==> src/rtl/lsu_pkg.sv <==
// Shared types, funct3 size codes and lane helpers for the load/store unit.
package lsu_pkg;

    typedef enum logic [1:0] {
        IDLE = 2'b00,
        REQ  = 2'b01,
        RSP  = 2'b10,
        DONE = 2'b11
    } lsu_state_e;

    // Loads and stores share the size field; the unsigned codes exist only for loads.
    localparam logic [2:0] LB  = 3'b000;
    localparam logic [2:0] LH  = 3'b001;
    localparam logic [2:0] LW  = 3'b010;
    localparam logic [2:0] LBU = 3'b100;
    localparam logic [2:0] LHU = 3'b101;
    localparam logic [2:0] SB  = 3'b000;
    localparam logic [2:0] SH  = 3'b001;
    localparam logic [2:0] SW  = 3'b010;

    typedef struct packed {
        logic        we;
        logic [31:0] addr;
        logic [2:0]  funct3;
    } lsu_req_t;

    function automatic logic funct3_legal(input logic [2:0] funct3, input logic we);
        case (funct3)
            LB, LH, LW: return 1'b1;
            LBU, LHU:   return !we;
            default:    return 1'b0;
        endcase
    endfunction

    function automatic logic funct3_aligned(input logic [2:0] funct3, input logic [1:0] addr_lo);
        case (funct3)
            LH, LHU: return !addr_lo[0];
            LW:      return addr_lo == 2'b00;
            default: return 1'b1;
        endcase
    endfunction

    function automatic logic [3:0] byte_enable(input logic [2:0] funct3, input logic [1:0] addr_lo);
        case (funct3)
            SB, LBU: return 4'b0001 << addr_lo;
            SH, LHU: return 4'b0011 << {addr_lo[1], 1'b0};
            default: return 4'b1111;
        endcase
    endfunction

    function automatic logic [31:0] store_data(input logic [2:0] funct3, input logic [31:0] wdata);
        case (funct3)
            SB:      return {4{wdata[7:0]}};
            SH:      return {2{wdata[15:0]}};
            default: return wdata;
        endcase
    endfunction

endpackage

==> src/rtl/lsu_load_align.sv <==
// Selects the addressed byte/half lane of a read word and sign- or zero-extends it.
import lsu_pkg::*;

module lsu_load_align (
    input  logic [31:0] rdata,
    input  logic [2:0]  funct3,
    input  logic [1:0]  addr_lo,
    output logic [31:0] load_data
);

    logic [7:0]  byte_sel;
    logic [15:0] half_sel;

    // NOTE: every output of a combinational block gets a value on every path, otherwise a latch is inferred.
    always_comb begin
        byte_sel  = rdata[{addr_lo, 3'b000} +: 8];
        half_sel  = addr_lo[1] ? rdata[31:16] : rdata[15:0];
        load_data = rdata;
        case (funct3)
            LB:      load_data = {{24{byte_sel[7]}}, byte_sel};
            LH:      load_data = {{16{half_sel[15]}}, half_sel};
            LBU:     load_data = {24'h000000, byte_sel};
            LHU:     load_data = {16'h0000, half_sel};
            default: load_data = rdata;
        endcase
    end

endmodule

==> src/rtl/load_store_unit.sv <==
// Memory-stage load/store unit: one outstanding bus transaction, pipeline stall
// while it is in flight, and a fault pulse for misaligned or illegal accesses.
import lsu_pkg::*;

module load_store_unit (
    input  logic        clk_i,
    input  logic        rst_i,
    input  logic        mem_write_m_i,
    input  logic        mem_read_m_i,
    input  logic [2:0]  funct3_m_i,
    input  logic [31:0] addr_m_i,
    input  logic [31:0] wdata_m_i,
    output logic        stall_o,
    output logic [31:0] load_data_o,
    output logic        fault_o,
    output logic        bus_req_o,
    output logic        bus_we_o,
    output logic [31:0] bus_addr_o,
    output logic [3:0]  bus_be_o,
    output logic [31:0] bus_wdata_o,
    input  logic        bus_gnt_i,
    input  logic        bus_rvalid_i,
    input  logic [31:0] bus_rdata_i
);

    lsu_state_e  state_q, state_d;
    lsu_req_t    req_q;
    logic [3:0]  be_q;
    logic [31:0] wdata_q;
    logic [31:0] load_q;
    logic [31:0] aligned_data;

    logic access;
    logic access_ok;
    logic accept;
    logic capture_load;

    assign access    = mem_write_m_i | mem_read_m_i;
    assign access_ok = funct3_legal(funct3_m_i, mem_write_m_i)
                     & funct3_aligned(funct3_m_i, addr_m_i[1:0]);

    lsu_load_align u_load_align (
        .rdata     (bus_rdata_i),
        .funct3    (req_q.funct3),
        .addr_lo   (req_q.addr[1:0]),
        .load_data (aligned_data)
    );

    always_comb begin
        state_d      = state_q;
        accept       = 1'b0;
        capture_load = 1'b0;
        stall_o      = 1'b0;
        fault_o      = 1'b0;
        bus_req_o    = 1'b0;
        case (state_q)
            IDLE: begin
                if (access) begin
                    if (access_ok) begin
                        accept  = 1'b1;
                        stall_o = 1'b1;
                        state_d = REQ;
                    end else begin
                        fault_o = 1'b1;
                    end
                end
            end
            REQ: begin
                bus_req_o = 1'b1;
                stall_o   = 1'b1;
                if (bus_gnt_i) state_d = RSP;
            end
            RSP: begin
                stall_o = 1'b1;
                if (bus_rvalid_i) begin
                    capture_load = !req_q.we;
                    state_d      = DONE;
                end
            end
            DONE:    state_d = IDLE;
            default: state_d = IDLE;
        endcase
        // The IDLE-state outputs depend on live inputs, so reset must mask them too.
        if (rst_i) begin
            accept  = 1'b0;
            stall_o = 1'b0;
            fault_o = 1'b0;
        end
    end

    // NOTE: state registers use non-blocking assignments so every flop samples pre-edge values.
    // NOTE: the captured request and load result are reset so the bus fields read zero after reset.
    always_ff @(posedge clk_i or posedge rst_i) begin
        if (rst_i) begin
            state_q <= IDLE;
            req_q   <= '0;
            be_q    <= '0;
            wdata_q <= '0;
            load_q  <= '0;
        end else begin
            state_q <= state_d;
            if (accept) begin
                req_q.we     <= mem_write_m_i;
                req_q.addr   <= addr_m_i;
                req_q.funct3 <= funct3_m_i;
                be_q         <= byte_enable(funct3_m_i, addr_m_i[1:0]);
                wdata_q      <= mem_write_m_i ? store_data(funct3_m_i, wdata_m_i) : 32'h0;
            end
            if (capture_load) load_q <= aligned_data;
        end
    end

    assign bus_we_o    = req_q.we;
    assign bus_addr_o  = {req_q.addr[31:2], 2'b00};
    assign bus_be_o    = be_q;
    assign bus_wdata_o = wdata_q;
    assign load_data_o = load_q;

endmodule

==> config.mk <==
export PLATFORM = ihp-sg13g2
export DESIGN_NAME = load_store_unit
export DESIGN_NICKNAME = d
export VERILOG_FILES = /design/src/rtl/lsu_pkg.sv /design/src/rtl/lsu_load_align.sv /design/src/rtl/load_store_unit.sv
export SDC_FILE = /design/constraint.sdc
export NUM_CORES = 1
export LEC_CHECK = 0
export BUFFER_PORTS_ARGS = -buffer_cell sg13g2_buf_2
export CORE_MARGIN = 24
export CORE_UTILIZATION = 45
export DETAILED_ROUTE_END_ITERATION = 8
export GPL_ROUTABILITY_DRIVEN = 0
export PLACE_DENSITY_LB_ADDON = 0.3
export SYNTH_ARGS = -nofsm -noshare
export SYNTH_HDL_FRONTEND = slang
export SYNTH_SLANG_ARGS = --single-unit
==> constraint.sdc <==
create_clock -name clk_i -period 4.7 [get_ports clk_i]
set_clock_uncertainty 0.1 [all_clocks]
set_input_delay 0.235 -clock clk_i [delete_from_list [all_inputs] [get_ports clk_i]]
set_output_delay 0.235 -clock clk_i [all_outputs]
set_load 0.03 [all_outputs]
==> ihp-sg13g2_excerpts/config.mk <==
# From ihp-sg13g2/config.mk (excerpt)
# A value set with ?= is a default, which the design's own settings replace.
export DONT_USE_CELLS += \
sg13g2_lgcp_1 \
sg13g2_sighold \
sg13g2_slgcp_1 \
sg13g2_dfrbp_2
export CORE_MARGIN ?= 17.5
export PLACE_DENSITY ?= 0.65
export MIN_ROUTING_LAYER    ?= Metal2
export MAX_ROUTING_LAYER    ?= Metal5
==> ihp-sg13g2_excerpts/tech.lef <==
# From ihp-sg13g2/lef/sg13g2_tech.lef (excerpt)
LAYER Metal1
  TYPE ROUTING ;
  DIRECTION HORIZONTAL ;
  PITCH 0.42 ;
  WIDTH 0.16 ;
END Metal1
LAYER Metal2
  TYPE ROUTING ;
  DIRECTION VERTICAL ;
  PITCH 0.48 ;
  WIDTH 0.20 ;
END Metal2
LAYER Metal3
  TYPE ROUTING ;
  DIRECTION HORIZONTAL ;
  PITCH 0.42 ;
  WIDTH 0.20 ;
END Metal3
LAYER Metal4
  TYPE ROUTING ;
  DIRECTION VERTICAL ;
  PITCH 0.48 ;
  WIDTH 0.20 ;
END Metal4
LAYER Metal5
  TYPE ROUTING ;
  DIRECTION HORIZONTAL ;
  PITCH 0.42 ;
  WIDTH 0.20 ;
END Metal5
# From ihp-sg13g2/lef/sg13g2_stdcell.lef (excerpt)
SITE CoreSite
  CLASS CORE ;
  SIZE 0.48 BY 3.78 ;
END CoreSite
==> ihp-sg13g2_excerpts/setRC.tcl <==
# From ihp-sg13g2/setRC.tcl (excerpt)
# kohm/um and pF/um, for estimates until the routed wires are extracted.
set_layer_rc -layer Metal2 -resistance 2.53519E-03 -capacitance 1.69121E-04
set_layer_rc -layer Metal3 -resistance 1.54329E-03 -capacitance 1.82832E-04
set_layer_rc -layer Metal4 -resistance 6.31424E-04 -capacitance 1.66454E-04
set_layer_rc -layer Metal5 -resistance 6.84051E-04 -capacitance 8.57431E-05
set_wire_rc -signal -resistance 2.07259E-03 -capacitance 1.73072E-04
set_wire_rc -clock -resistance 2.48603E-03 -capacitance 1.44812E-04
==> ihp-sg13g2_excerpts/cells.lib <==
/* Parts of the Liberty data used for synthesis and timing (excerpt, values as in the source). It
   holds, for a selection of cell families, the type with the most total area after synthesis (run
   1). It also covers part of the worst setup path after synthesis (run 1). Some of that path's arcs
   have their delay table, in full. Where several tables fit an arc's edges, the slowest sets its
   delay; tables that set no delay on this path are left out. Further tables are examples, with
   their first few index points only. Other cells, attributes and tables are omitted. */
/* ihp-sg13g2/lib/sg13g2_stdcell_typ_1p20V_25C.lib */
library (sg13g2_stdcell_typ_1p20V_25C) {
  delay_model : table_lookup;
  capacitive_load_unit (1,pf);
  leakage_power_unit : "1pW";
  time_unit : "1ns";
  voltage_unit : "1V";
  input_threshold_pct_fall : 50;
  input_threshold_pct_rise : 50;
  nom_temperature : 25;
  nom_voltage : 1.2;
  output_threshold_pct_fall : 50;
  output_threshold_pct_rise : 50;
  slew_lower_threshold_pct_fall : 20;
  slew_lower_threshold_pct_rise : 20;
  slew_upper_threshold_pct_fall : 80;
  slew_upper_threshold_pct_rise : 80;
  operating_conditions (sg13g2_stdcell_typ_1p20V_25C) {
    process : 1;
    temperature : 25;
    voltage : 1.2;
  }
  power_lut_template (POWER_7x7ds1) {
    variable_1 : input_transition_time;
    variable_2 : total_output_net_capacitance;
  }
  lu_table_template (TIMING_DELAY_7x7ds1) {
    variable_1 : input_net_transition;
    variable_2 : total_output_net_capacitance;
  }
  power_lut_template (passive_POWER_7x1ds1) {
    variable_1 : input_transition_time;
  }
  cell (sg13g2_a22oi_1) {
    area : 10.8486;
    cell_leakage_power : 138.865;
    pin (Y) {
      direction : "output";
      function : "!((A1*A2)+(B1*B2))";
    }
    pin (A1) {
      direction : "input";
      capacitance : 0.00310361;
      rise_capacitance : 0.00308057;
      fall_capacitance : 0.00312665;
    }
    pin (A2) {
      direction : "input";
      capacitance : 0.00309569;
      rise_capacitance : 0.00314706;
      fall_capacitance : 0.00304433;
    }
    pin (B1) {
      direction : "input";
      capacitance : 0.00303787;
      rise_capacitance : 0.00317505;
      fall_capacitance : 0.0029007;
    }
    pin (B2) {
      direction : "input";
      capacitance : 0.00301539;
      rise_capacitance : 0.00307879;
      fall_capacitance : 0.002952;
    }
  }
  cell (sg13g2_buf_1) {
    area : 7.2576;
    cell_leakage_power : 110.317;
    pin (X) {
      direction : "output";
      function : "A";
    }
    pin (A) {
      direction : "input";
      capacitance : 0.00226339;
      rise_capacitance : 0.00229273;
      fall_capacitance : 0.00223405;
    }
  }
  cell (sg13g2_dfrbpq_1) {
    area : 48.9888;
    cell_leakage_power : 510.516;
    pin (Q) {
      direction : "output";
      function : "IQ";
    }
    pin (CLK) {
      direction : "input";
      capacitance : 0.00276968;
      rise_capacitance : 0.00296935;
      fall_capacitance : 0.00253673;
      internal_power () {
        rise_power (passive_POWER_7x1ds1) {
          index_1 ("0.0186, 0.0966");
          values ( \
            "0.0110468, 0.0106605" \
          );
        }
      }
    }
    pin (D) {
      direction : "input";
      capacitance : 0.00141962;
      rise_capacitance : 0.00140953;
      fall_capacitance : 0.00142972;
    }
    pin (RESET_B) {
      direction : "input";
      capacitance : 0.00508666;
      rise_capacitance : 0.00509659;
      fall_capacitance : 0.00507838;
    }
    ff (IQ,IQN) {
      clear : "RESET_B'";
      clocked_on : "CLK";
      next_state : "D";
    }
  }
  cell (sg13g2_inv_1) {
    area : 5.4432;
    pin (Y) {
      direction : "output";
      function : "!(A)";
      timing () {
        related_pin : "A";
        timing_sense : negative_unate;
        timing_type : combinational;
        cell_rise (TIMING_DELAY_7x7ds1) {
          index_1 ("0.0186, 0.0966, 0.174, 0.3294, 0.6408, 1.263, 2.5074");
          index_2 ("0.001, 0.0234, 0.039, 0.0648, 0.108, 0.18, 0.3");
          values ( \
            "0.0205647, 0.0848969, 0.128137, 0.199515, 0.318905, 0.518173, 0.849492", \
            "0.0398334, 0.127379, 0.172342, 0.243951, 0.363448, 0.563548, 0.894211", \
            "0.0494593, 0.16103, 0.211237, 0.285953, 0.405855, 0.604919, 0.93662", \
            "0.06145, 0.213087, 0.276414, 0.363301, 0.491278, 0.693125, 1.02497", \
            "0.0755205, 0.288689, 0.374069, 0.487653, 0.64212, 0.86334, 1.20383", \
            "0.0904964, 0.386189, 0.508826, 0.663145, 0.869187, 1.1435, 1.52963", \
            "0.103076, 0.507299, 0.680755, 0.904929, 1.19043, 1.56201, 2.05537" \
          );
        }
      }
    }
    pin (A) {
      direction : "input";
      capacitance : 0.00286745;
      rise_capacitance : 0.0029192;
      fall_capacitance : 0.00281571;
    }
  }
  cell (sg13g2_mux2_1) {
    area : 18.144;
    cell_leakage_power : 246.339;
    pin (X) {
      direction : "output";
      function : "(!S*A0)+(S*A1)";
      internal_power () {
        related_pin : "S";
        rise_power (POWER_7x7ds1) {
          index_1 ("0.0186, 0.0966, 0.174");
          index_2 ("0.001, 0.0234, 0.039");
          values ( \
            "0.00907677, 0.00945737, 0.00948487", \
            "0.00898543, 0.00934673, 0.00940513", \
            "0.00895423, 0.00924473, 0.00930633" \
          );
        }
      }
    }
    pin (A0) {
      direction : "input";
      capacitance : 0.00278055;
      rise_capacitance : 0.00282301;
      fall_capacitance : 0.00273808;
    }
    pin (A1) {
      direction : "input";
      capacitance : 0.00288461;
      rise_capacitance : 0.0029269;
      fall_capacitance : 0.00284232;
    }
    pin (S) {
      direction : "input";
      capacitance : 0.00505031;
      rise_capacitance : 0.00509659;
      fall_capacitance : 0.00500403;
    }
  }
  cell (sg13g2_nand2b_1) {
    area : 9.072;
    pin (Y) {
      direction : "output";
      function : "!(!A_N*B)";
      timing () {
        related_pin : "B";
        timing_sense : negative_unate;
        timing_type : combinational;
        cell_rise (TIMING_DELAY_7x7ds1) {
          index_1 ("0.0186, 0.0966, 0.174, 0.3294, 0.6408, 1.263, 2.5074");
          index_2 ("0.001, 0.0234, 0.039, 0.0648, 0.108, 0.18, 0.3");
          values ( \
            "0.0261567, 0.0904872, 0.133911, 0.205497, 0.325273, 0.524883, 0.85685", \
            "0.0523392, 0.133828, 0.178331, 0.250164, 0.369948, 0.569893, 0.901993", \
            "0.0661732, 0.168479, 0.217948, 0.292339, 0.412477, 0.611799, 0.94405", \
            "0.0846568, 0.222798, 0.284512, 0.370442, 0.498059, 0.700032, 1.03219", \
            "0.107456, 0.302077, 0.38495, 0.496777, 0.649932, 0.870633, 1.21111", \
            "0.133244, 0.404969, 0.52356, 0.674861, 0.878904, 1.1514, 1.53669", \
            "0.157814, 0.532113, 0.700797, 0.920418, 1.20266, 1.57268, 2.06406" \
          );
        }
      }
    }
    pin (A_N) {
      direction : "input";
      capacitance : 0.00224218;
      rise_capacitance : 0.0022721;
      fall_capacitance : 0.00221226;
    }
    pin (B) {
      direction : "input";
      capacitance : 0.00302537;
      rise_capacitance : 0.00314371;
      fall_capacitance : 0.00290704;
    }
  }
  cell (sg13g2_o21ai_1) {
    area : 9.072;
    pin (Y) {
      direction : "output";
      function : "!((A1+A2)*B1)";
      timing () {
        related_pin : "B1";
        timing_sense : negative_unate;
        timing_type : combinational;
        when : "(!A1 * A2)";
        cell_fall (TIMING_DELAY_7x7ds1) {
          index_1 ("0.0186, 0.0966, 0.174, 0.3294, 0.6408, 1.263, 2.5074");
          index_2 ("0.001, 0.0234, 0.039, 0.0648, 0.108, 0.18, 0.3");
          values ( \
            "0.0305325, 0.125421, 0.189685, 0.295857, 0.473533, 0.769475, 1.2627", \
            "0.0513187, 0.164905, 0.230136, 0.336448, 0.514298, 0.81075, 1.30396", \
            "0.0623565, 0.198658, 0.268314, 0.376429, 0.554242, 0.850408, 1.34397", \
            "0.0764785, 0.250706, 0.332275, 0.450627, 0.633447, 0.929889, 1.42266", \
            "0.0946925, 0.325776, 0.429484, 0.57201, 0.778373, 1.08925, 1.58432", \
            "0.116567, 0.429012, 0.565673, 0.750947, 1.00547, 1.36629, 1.89842", \
            "0.139551, 0.558188, 0.747135, 0.995308, 1.33004, 1.78661, 2.42144" \
          );
        }
      }
    }
    pin (A1) {
      direction : "input";
      capacitance : 0.00337155;
      rise_capacitance : 0.00346418;
      fall_capacitance : 0.00327892;
    }
    pin (A2) {
      direction : "input";
      capacitance : 0.0033406;
      rise_capacitance : 0.00352754;
      fall_capacitance : 0.00315366;
    }
    pin (B1) {
      direction : "input";
      capacitance : 0.00320963;
      rise_capacitance : 0.00329962;
      fall_capacitance : 0.00311964;
    }
  }
}
Use of the excerpt's cells after synthesis (run 1)

Instances and area:

| cell type        | number | total area (um^2) |
|---|---|---|
| dfrbpq_1         | 106    | 5192.8 |
| mux2_1           | 109    | 1977.7 |
| a22oi_1          | 39     | 423.1 |
| buf_1            | 52     | 377.4 |
| inv_1            | 37     | 201.4 |
| o21ai_1          | 15     | 136.1 |
| nand2b_1         | 4      | 36.3 |
| other types (19) | 134    | 1567.6 |
| total            | 496    | 9912.4 |

Slew, load and delay along the worst setup path after synthesis (run 1)

No wires, ideal clock.

Path kind: input to output
Input arrival: 0.2350 ns

Arcs:

| cell type | pins  | edge in and out | input transition (ns) | output load (pF) | cell delay (ns) |
|---|---|---|---|---|---|
| inv_1     | A->Y  | fall->rise      | 0.0000                | 0.5435           | 1.5116 |
| o21ai_1   | B1->Y | rise->fall      | 2.1902                | 0.0029           | 0.1670 |
| nand2b_1  | B->Y  | fall->rise      | 0.2264                | 0.0300           | 0.2095 |

Arrival: 2.1230 ns
Required time: 4.3650 ns
Setup slack: 2.2420 ns

==> flow_summary.yaml, run 1 <==
timing:
  relSlewSlack_pct: 67.2
  maxSlewViolCount: 0
  max_fanout_violation_count: 1
  tightest_slew_ns: 0.822
  post-route-period-util_pct: 43.8
  worst_hold_slack_ns: 0.0297
  setup_slack_ns: 2.64
  final.min_clock_period_ns: 2.06
  fmaxAchievable_mhz: 486
  grt_setup_unrepaired: "false"
  timing.setup.tns_ns: 0
  setup-violations-final: 0
  report.final.hold_viol_count: 0
logic_synthesis:
  area_fraction_in_compound_gates_after_synthesis_pct: 8.48
  yosys.area_share.xor_xnor_pct: 0
  synth_top_cell_area_share_pct: 52.4
  yosys_warnings: 1
  share_of_synthesized_area_spent_on_multiplexers_pct: 20.0
  ys_seq_area_share_pct: 52.4
  yosys_most_used_dff: "dfrbpq_1"
  postSynthRegisterBits: 106
  netlist_area_um2: 9910
  synth_comb_area_leader: "multiplexers"
  synth.lib_cells_used.distinct: 26
  postSynthAreaPerCell_um2: 20.0
  synth_largest_area_cell: "dfrbpq_1"
  synthTopCellsByArea: "dfrbpq_1 (52%), mux2_1 (20%), a22oi_1 (4.3%)"
  post_synth_inst_count: 496
  simple_gate_portion_of_the_synthesized_area_pct: 8.93
placement:
  placement.io_buffers: 206
  detailedPlacementHpwl_mm: 19.5
  dp_cells: 691
  dpl_cell_area_um2: 11400
  detailedPlace.worstSlack_ns: 2.37
routing:
  remaining_routing_drc_violations: 0
  drt-initial-drc-count: 191
  ant_nets: 0
  number_of_vias_per_cell: 5.76
  drt-pass1-iter-count: 4
  routedWlPerCell_um: 32.5
  drt-total-wl_mm: 23.4
  route.vias.total: 4144
worst_setup_path:
  critical_path.max_fanout: 8
  worst-setup-path-type: "reg2reg"
  required_time_reported_for_the_critical_path_endpoint_ns: 4.78
  arrival_time_at_the_worst_endpoint_ns: 2.14
  cp-start-kind: "flop"
  timing.reg2reg.worst_path_depth: 9
  critPathCaptureType: "flop"
global_route:
  grt_overflow_total: 0
  global_route_wire_length_before_repair_mm: 34.1
  grt.total_usage_pct: 7.93
  vias_in_the_first_global_route: 4602
  pin_count_of_the_biggest_net_entering_global_routing: 17
  antenna_found_initial: 0
floorplanning:
  die_width_um: 196
  core_area_um2: 21300
  start_util_pct: 46.5
  floorplan.tapcells: 0
  floorplan.die_area_um2: 38600
  pin_count: 209
  rows: 38
  die_height_um: 196
power_and_ir_drop:
  totalPowerFinal_mw: 4.05
  cellPowerDensity_nw_per_um2: 331
  vdd_drop_max_v: 0.00685
  total_leakage_power_nw: 655
worst_hold_path:
  whs_path_depth: 2
  worst_hold_path_type: "in2reg"
final_layout:
  layout.core_utilization_pct: 57.4
  antennaDiodeCount: 0
  instances_no_fill: 719
  area.growth.synth_to_final_pct: 23.4
  drive_gt1_share_pct: 31.6
  final_cell_area_um2: 12200
  fin_nets: 820
  fillCellCount: 1118
  final_cell_mix: "buf_2 (206), mux2_1 (109), dfrbpq_1 (106)"
  layout_commonest_cell: "buf_2"
clocking:
  ctsRootBufferMaster: "buf_8"
  clock_latency_at_the_later_pin_of_the_worst_skew_pair_ns: 0.30
  clock_buffer_depth: 2
  cts.clk_slew.worst_paths_ns: 0.03
  h-tree-depth: 4
  cts_setup_buffers: 0
  cts-buffers-inserted: 17
  cts_sinks: 106
  cts_tree: "built"
outcome:
  failed_checks: "fanout limit"
  status: "complete, but fails checks"
job:
  cap_violations: 0
==> what timing repair did <==
action                    in CTS  in global routing
hold endpoints to repair       2                  3
hold buffers                   2                  3
gates resized for setup        0                  0
==> final timing paths <==
check | slack (ns) | endpoint | start
min in group asynchronous | 0.13 | bus_wdata_o[15] | rst_i
max reg2reg | 2.64 | bus_addr_o[6] | state_q[1]
min reg2reg | 0.18 | load_data_o[6] | load_data_o[6]
max in group asynchronous | 3.57 | load_data_o[23] | rst_i
min | 0.03 | bus_addr_o[10] | addr_m_i[10]
max | 2.64 | bus_addr_o[6] | state_q[1]
==> cell type report <==
class | count | area, um2 | share of cell area (%)
clock buffers | 17 | 749 | 6.12
flip-flops and latches | 106 | 5190 | 42.4
inverters | 37 | 201 | 1.65
clock inverters | 6 | 32.7 | 0.267
tie cells | 2 | 14.5 | 0.119
repair buffers | 265 | 2340 | 19.1
multi-input cells | 286 | 3710 | 30.3
==> state kept, by name, summed over array words and instances, names as in the netlist <==
name,cells
bus_be_o,4
bus_we_o,1
req_q,5
bus_wdata_o,32
state_q,2
bus_addr_o,30
load_data_o,32
==> layer usage <==
metal   routed length [um]  GRT usage (%)  up-vias  part of all wire (%)
Metal1                   -              -     2192                     -
Metal2               12100           18.7     1902                    52
Metal3               11000           13.5       50                    47
Metal4                 262         0.0683        0                   1.1
Metal5                   0              0        -                     0
==> synth_stat cells, types with 2 or more instances <==
cell type	n
a21oi_1	8
nand3_1	7
inv_1	37
dfrbpq_1	106
a22oi_1	39
nand2b_1	4
nand3b_1	5
buf_16	7
buf_8	3
buf_1	52
o21ai_1	15
mux2_1	109
nand2_1	23
nor2b_1	12
a21o_1	13
a21oi_2	2
and2_1	37
buf_2	3
nor3_1	2
nor2_1	6
==> critical path: stages (launching register included) <==
cell      delay (ns)
dfrbpq_1        0.19
nor2_1          0.07
o21ai_1         0.10
nor3_2          0.29
buf_1           0.23
buf_1           0.17
buf_1           0.16
buf_1           0.17
buf_1           0.24
mux2_1          0.21
==> cell families (layout without fill, tap and decap cells) <==
group | after synthesis | count (layout)
other cells | 1 | 2
flops | 106 | 106
simple gates | 99 | 99
buf+inv | 103 | 325
compound gates | 78 | 78
mux | 109 | 109
==> report_power, final <==
part / total [mW] / switching (mW) / internal, mW
clock: 0.771 / 0.258 / 0.513
combinational: 1.32 / 0.783 / 0.542
sequential: 1.96 / 0.156 / 1.80
total: 4.05 / 1.20 / 2.85
Note: power is estimated with default switching activity, not from simulation.
==> inputs of run 2 (changes only) <==
==> constraint.sdc (replaced) <==
create_clock -name clk_i -period 1.8 [get_ports clk_i]
set_clock_uncertainty 0.1 [all_clocks]
set_input_delay 0.09 -clock clk_i [delete_from_list [all_inputs] [get_ports clk_i]]
set_output_delay 0.09 -clock clk_i [all_outputs]
set_load 0.03 [all_outputs]
==> flow_summary.yaml, run 2 (synthesis gave the netlist of run 1 again) <==
outcome:
  status: "complete, but fails checks"
  failed_checks: "fanout limit"
timing:
  setup-violations-final: 0
  final.min_clock_period_ns: 1.65
  max_fanout_violation_count: 1
  post-route-period-util_pct: 91.9
  report.final.hold_viol_count: 0
  setup_slack_ns: 0.145
  fmaxAchievable_mhz: 604
  tightest_slew_ns: 0.402
  timing.setup.tns_ns: 0
  grt_setup_unrepaired: "false"
  relSlewSlack_pct: 84.0
  worst_hold_slack_ns: 0.0273
  maxSlewViolCount: 0
routing:
  remaining_routing_drc_violations: 0
  route.metal4.wl_um: 517
  ant_nets: 0
  top_layer: "Metal4"
  routedWlPerCell_um: 31.2
  wl_metal3_mm: 11.2
  drt-pass1-iter-count: 4
  route.vias.total: 4439
  drt-metal2-wl_mm: 13.3
  drt-total-wl_mm: 25.0
  drt-initial-drc-count: 214
  number_of_vias_per_cell: 5.54
worst_hold_path:
  worst_hold_path_type: "in2reg"
  whs_path_depth: 3
worst_setup_path:
  required_time_reported_for_the_critical_path_endpoint_ns: 1.61
  cpPeakStageDelay_ns: 0.36
  arrival_time_at_the_worst_endpoint_ns: 1.46
  path_delay_family: "buffers and inverters"
  worst-setup-path-type: "in2out"
  worst-path-buf-inv: 4
  timing.critical_path.cells: "dlygate4sd3_1 -> buf_2 -> a221oi_1 -> nor2_1 -> nor3_2 -> buf_2 -> nand2b_1 -> buf_2"
  worst_path_most_repeated_cell: "buf_2"
  crit_path_top_delay_cell: "dlygate4sd3_1"
  critical_path.max_fanout: 7
  timing.reg2reg.worst_path_depth: 6
  critPathCaptureType: "primary output"
  worst-path-stages: 8
  cp-start-kind: "primary input"
floorplanning:
  die_height_um: 196
  core_area_um2: 21300
  rows: 38
  start_util_pct: 46.5
  floorplan.die_area_um2: 38600
  die_width_um: 196
  pin_count: 209
  floorplan.tapcells: 0
clocking:
  clock_buffer_depth: 2
  cts_sinks: 106
  clock_latency_at_the_later_pin_of_the_worst_skew_pair_ns: 0.29
  cts-buffers-inserted: 17
  h-tree-depth: 4
  cts.clk_slew.worst_paths_ns: 0.03
  cts_setup_buffers: 0
  cts_tree: "built"
  ctsRootBufferMaster: "buf_8"
power_and_ir_drop:
  total_leakage_power_nw: 612
  cellPowerDensity_nw_per_um2: 794
  vdd_drop_max_v: 0.0119
final_layout:
  antennaDiodeCount: 0
  layout_commonest_cell: "buf_2"
  layout.core_utilization_pct: 63.4
  register_area_um2: 5190
  final_cell_mix: "buf_2 (214), mux2_1 (109), dfrbpq_1 (106)"
  final_cell_area_um2: 13500
  fillCellCount: 1002
  area.growth.synth_to_final_pct: 36.2
  drive_gt1_share_pct: 29.5
  area_used_by_multi_input_combinational_logic_um2: 3710
  fin_nets: 902
placement:
  placement.io_buffers: 206
  detailedPlace.worstSlack_ns: 0.333
  dpl_cell_area_um2: 11500
  detailedPlacementHpwl_mm: 19.6
global_route:
  global_route_wire_length_before_repair_mm: 36.7
  grt_overflow_total: 0
  grt.total_usage_pct: 8.49
  pin_count_of_the_biggest_net_entering_global_routing: 17
  antenna_found_initial: 0
  vias_in_the_first_global_route: 4833
job:
  cap_violations: 0
## run 2: tightest hold or removal path: cells and delay by family
| kind | cells | cell delay (ns) |
|---|---|---|
| and+or+nand+nor | 1 | 0.10 |
| muxes | 1 | 0.12 |
| buffers and inverters | 1 | 0.08 |
## run 2: cell type report
cell class | instances | share of cell area (%)
timing repair buffer | 347 | 26.7
clock buffer | 17 | 5.55
sequential | 106 | 38.5
tie | 2 | 0.107
clock inverter | 6 | 0.242
inverter | 37 | 1.50
multi-input combinational | 286 | 27.4
## run 2: where the power goes
part / internal (mW) / switching [mW]
clock network: 1.34 / 0.667
logic: 1.51 / 2.08
registers: 4.70 / 0.418
total: 7.55 / 3.17
## run 2: path summary, 6_finish.rpt
check / startpoint / end / slack, ns
worst max-delay path: funct3_m_i[0] / stall_o / 0.15
worst min-delay path: wdata_m_i[4] / bus_wdata_o[4] / 0.03
worst max register to register: req_q[4] / load_data_o[18] / 0.42
worst min register to register: load_data_o[30] / load_data_o[30] / 0.19
max in group asynchronous: rst_i / load_data_o[26] / 0.72
min in group asynchronous: rst_i / bus_wdata_o[15] / 0.37
## run 2: routing by layer
metal	global-route usage, %	vias to the layer above
Metal1	-	2356
Metal2	21.1	2008
Metal3	13.6	75
Metal4	0	0
Metal5	0	-
## run 2: per-stage QoR
step,total power [mW],instances
floorplan,7.47,497
global placement,8.60,701
detailed placement,8.66,701
CTS,10.8,801
global route,11.2,801
finish,10.7,801
## run 2: timing repair
action	4_1_cts	5_1_grt
resized for setup	0	0
hold endpoints to repair	80	0
hold buffers	77	0
==> inputs of run 3 (changes only) <==
--- a/config.mk
+++ b/config.mk
@@ -8,6 +8,7 @@
 export BUFFER_PORTS_ARGS = -buffer_cell sg13g2_buf_2
 export CORE_MARGIN = 24
 export CORE_UTILIZATION = 45
+export CTS_BUF_LIST = sg13g2_buf_16
 export DETAILED_ROUTE_END_ITERATION = 8
 export GPL_ROUTABILITY_DRIVEN = 0
 export PLACE_DENSITY_LB_ADDON = 0.3
==> flow_summary.yaml, run 3 (synthesis gave the netlist of run 1 again) <==
final_layout:
  drive_gt1_share_pct: 30.1
  final_cell_mix: "buf_2 (214), mux2_1 (109), dfrbpq_1 (106)"
  layout.core_utilization_pct: 62.1
  area.growth.synth_to_final_pct: 33.5
  layout_commonest_cell: "buf_2"
  antennaDiodeCount: 0
  fin_nets: 884
floorplanning:
  floorplan.die_area_um2: 38600
  die_height_um: 196
  pin_count: 209
  floorplan.tapcells: 0
  core_area_um2: 21300
  rows: 38
  start_util_pct: 46.5
  die_width_um: 196
clocking:
  ctsRootBufferMaster: "buf_16"
  cts_tree: "built"
  h-tree-depth: 4
  clock_latency_at_the_later_pin_of_the_worst_skew_pair_ns: 0.21
  clock_buffer_depth: 2
  cts_sinks: 106
  cts_setup_buffers: 0
  cts.clk_slew.worst_paths_ns: 0.02
  cts-buffers-inserted: 17
routing:
  number_of_vias_per_cell: 5.56
  remaining_routing_drc_violations: 0
  ant_nets: 0
  drt-pass1-iter-count: 4
  route.vias.total: 4352
  drt-total-wl_mm: 24.6
  drt-initial-drc-count: 269
  routedWlPerCell_um: 31.4
worst_hold_path:
  whs_path_depth: 3
  worst_hold_path_type: "in2reg"
  worst_hold_path.endpoint: "load_data_o[13]"
  hold_path.startpoint: "bus_rdata_i[13]"
worst_setup_path:
  required_time_reported_for_the_critical_path_endpoint_ns: 1.79
  timing.reg2reg.setup_slack_ns: 0.41
  timing.reg2reg.worst_path_depth: 6
  arrival_time_at_the_worst_endpoint_ns: 1.64
  worst_r2r_startpoint: "req_q[4]"
  critical_path.max_fanout: 6
  critPathCaptureType: "flop"
  worst-setup-path-type: "in2reg"
  worst_r2r_endpoint: "load_data_o[18]"
  cp-start-kind: "primary input"
timing:
  tightest_slew_ns: 0.402
  timing.setup.tns_ns: 0
  report.final.hold_viol_count: 0
  setup-violations-final: 0
  post-route-period-util_pct: 91.4
  final.min_clock_period_ns: 1.64
  relSlewSlack_pct: 84.0
  max_fanout_violation_count: 1
  maxSlewViolCount: 0
  grt_setup_unrepaired: "false"
  fmaxAchievable_mhz: 608
global_route:
  vias_in_the_first_global_route: 4744
  global_route_wire_length_before_repair_mm: 35.8
  grt.total_usage_pct: 8.30
  antenna_found_initial: 0
  grt_overflow_total: 0
  pin_count_of_the_biggest_net_entering_global_routing: 17
outcome:
  status: "complete, but fails checks"
  failed_checks: "fanout limit"
placement:
  placement.io_buffers: 206
  detailedPlacementHpwl_mm: 19.6
power_and_ir_drop:
  total_leakage_power_nw: 621
  vdd_drop_max_v: 0.0116
  cellPowerDensity_nw_per_um2: 810
job:
  cap_violations: 0
==> run 3: changes by cell type in the layout (fill, tap and decap cells not counted), sizes merged <==
cell         delta
dlygate4sd3    -18
==> run 3: report_power, final <==
group | switching [mW] | internal (mW)
registers | 0.421 | 4.70
clock network | 0.668 | 1.37
logic | 2.07 | 1.49
==> run 3: worst max path at each step <==
stage | from | to | slack [ns]
6_report | addr_m_i[0] | bus_be_o[0] | 0.16
5_1_grt | addr_m_i[0] | stall_o | 0.04
4_1_cts | addr_m_i[0] | stall_o | 0.16
3_5_place_dp | funct3_m_i[0] | bus_wdata_o[31] | 0.33
3_3_place_gp | funct3_m_i[0] | bus_be_o[2] | 0.38
2_1_floorplan | rst_i | stall_o | 0.45
==> run 3: layout make-up <==
class | count | area, um2
Inverter | 37 | 203
Fill cell | 1031 | 8070
Tie cell | 2 | 14.5
Sequential cell | 106 | 5190
Timing Repair Buffer | 329 | 3310
Clock buffer | 17 | 771
Clock inverter | 6 | 32.7
Multi-Input combinational cell | 286 | 3710
==> run 3: worst max-delay path, cell delays in order <==
cell	delay, ns
dlygate4sd3_1	0.36
buf_2	0.10
a221oi_1	0.19
nor2_1	0.11
nor3_2	0.20
buf_1	0.18
buf_1	0.20
mux2_1	0.21
==> run 3: what timing repair did <==
item | 4_1_cts | 5_1_grt
setup endpoints to repair | 0 | 0
resized for setup | 0 | 0
hold buffers | 59 | 0
hold endpoints to repair | 59 | 0
==> run 3: stage by stage <==
step | power, mW | instance area (um2) | cells | setup WS [ns] | hold WS [ns]
4_1_cts | 10.8 | 13200 | 783 | 0.158 | 0.000727
3_5_place_dp | 8.66 | 11500 | 701 | 0.333 | 0.180
3_3_place_gp | 8.60 | 11500 | 701 | 0.383 | 0.176
2_1_floorplan | 7.47 | 9920 | 497 | 0.447 | 0.0932
5_1_grt | 11.2 | 13200 | 783 | 0.0366 | 0.00956
6_report | 10.7 | 13200 | 783 | 0.155 | 0.0284
==> run 3: layer usage <==
metal	part of all wire, %	track usage (%)	vias to the layer above	wire [um]
Metal1	-	-	2320	-
Metal3	45	13.5	66	11100
Metal4	1.9	0	0	464
Metal5	0	0	-	0
Metal2	53	20.4	1966	13000
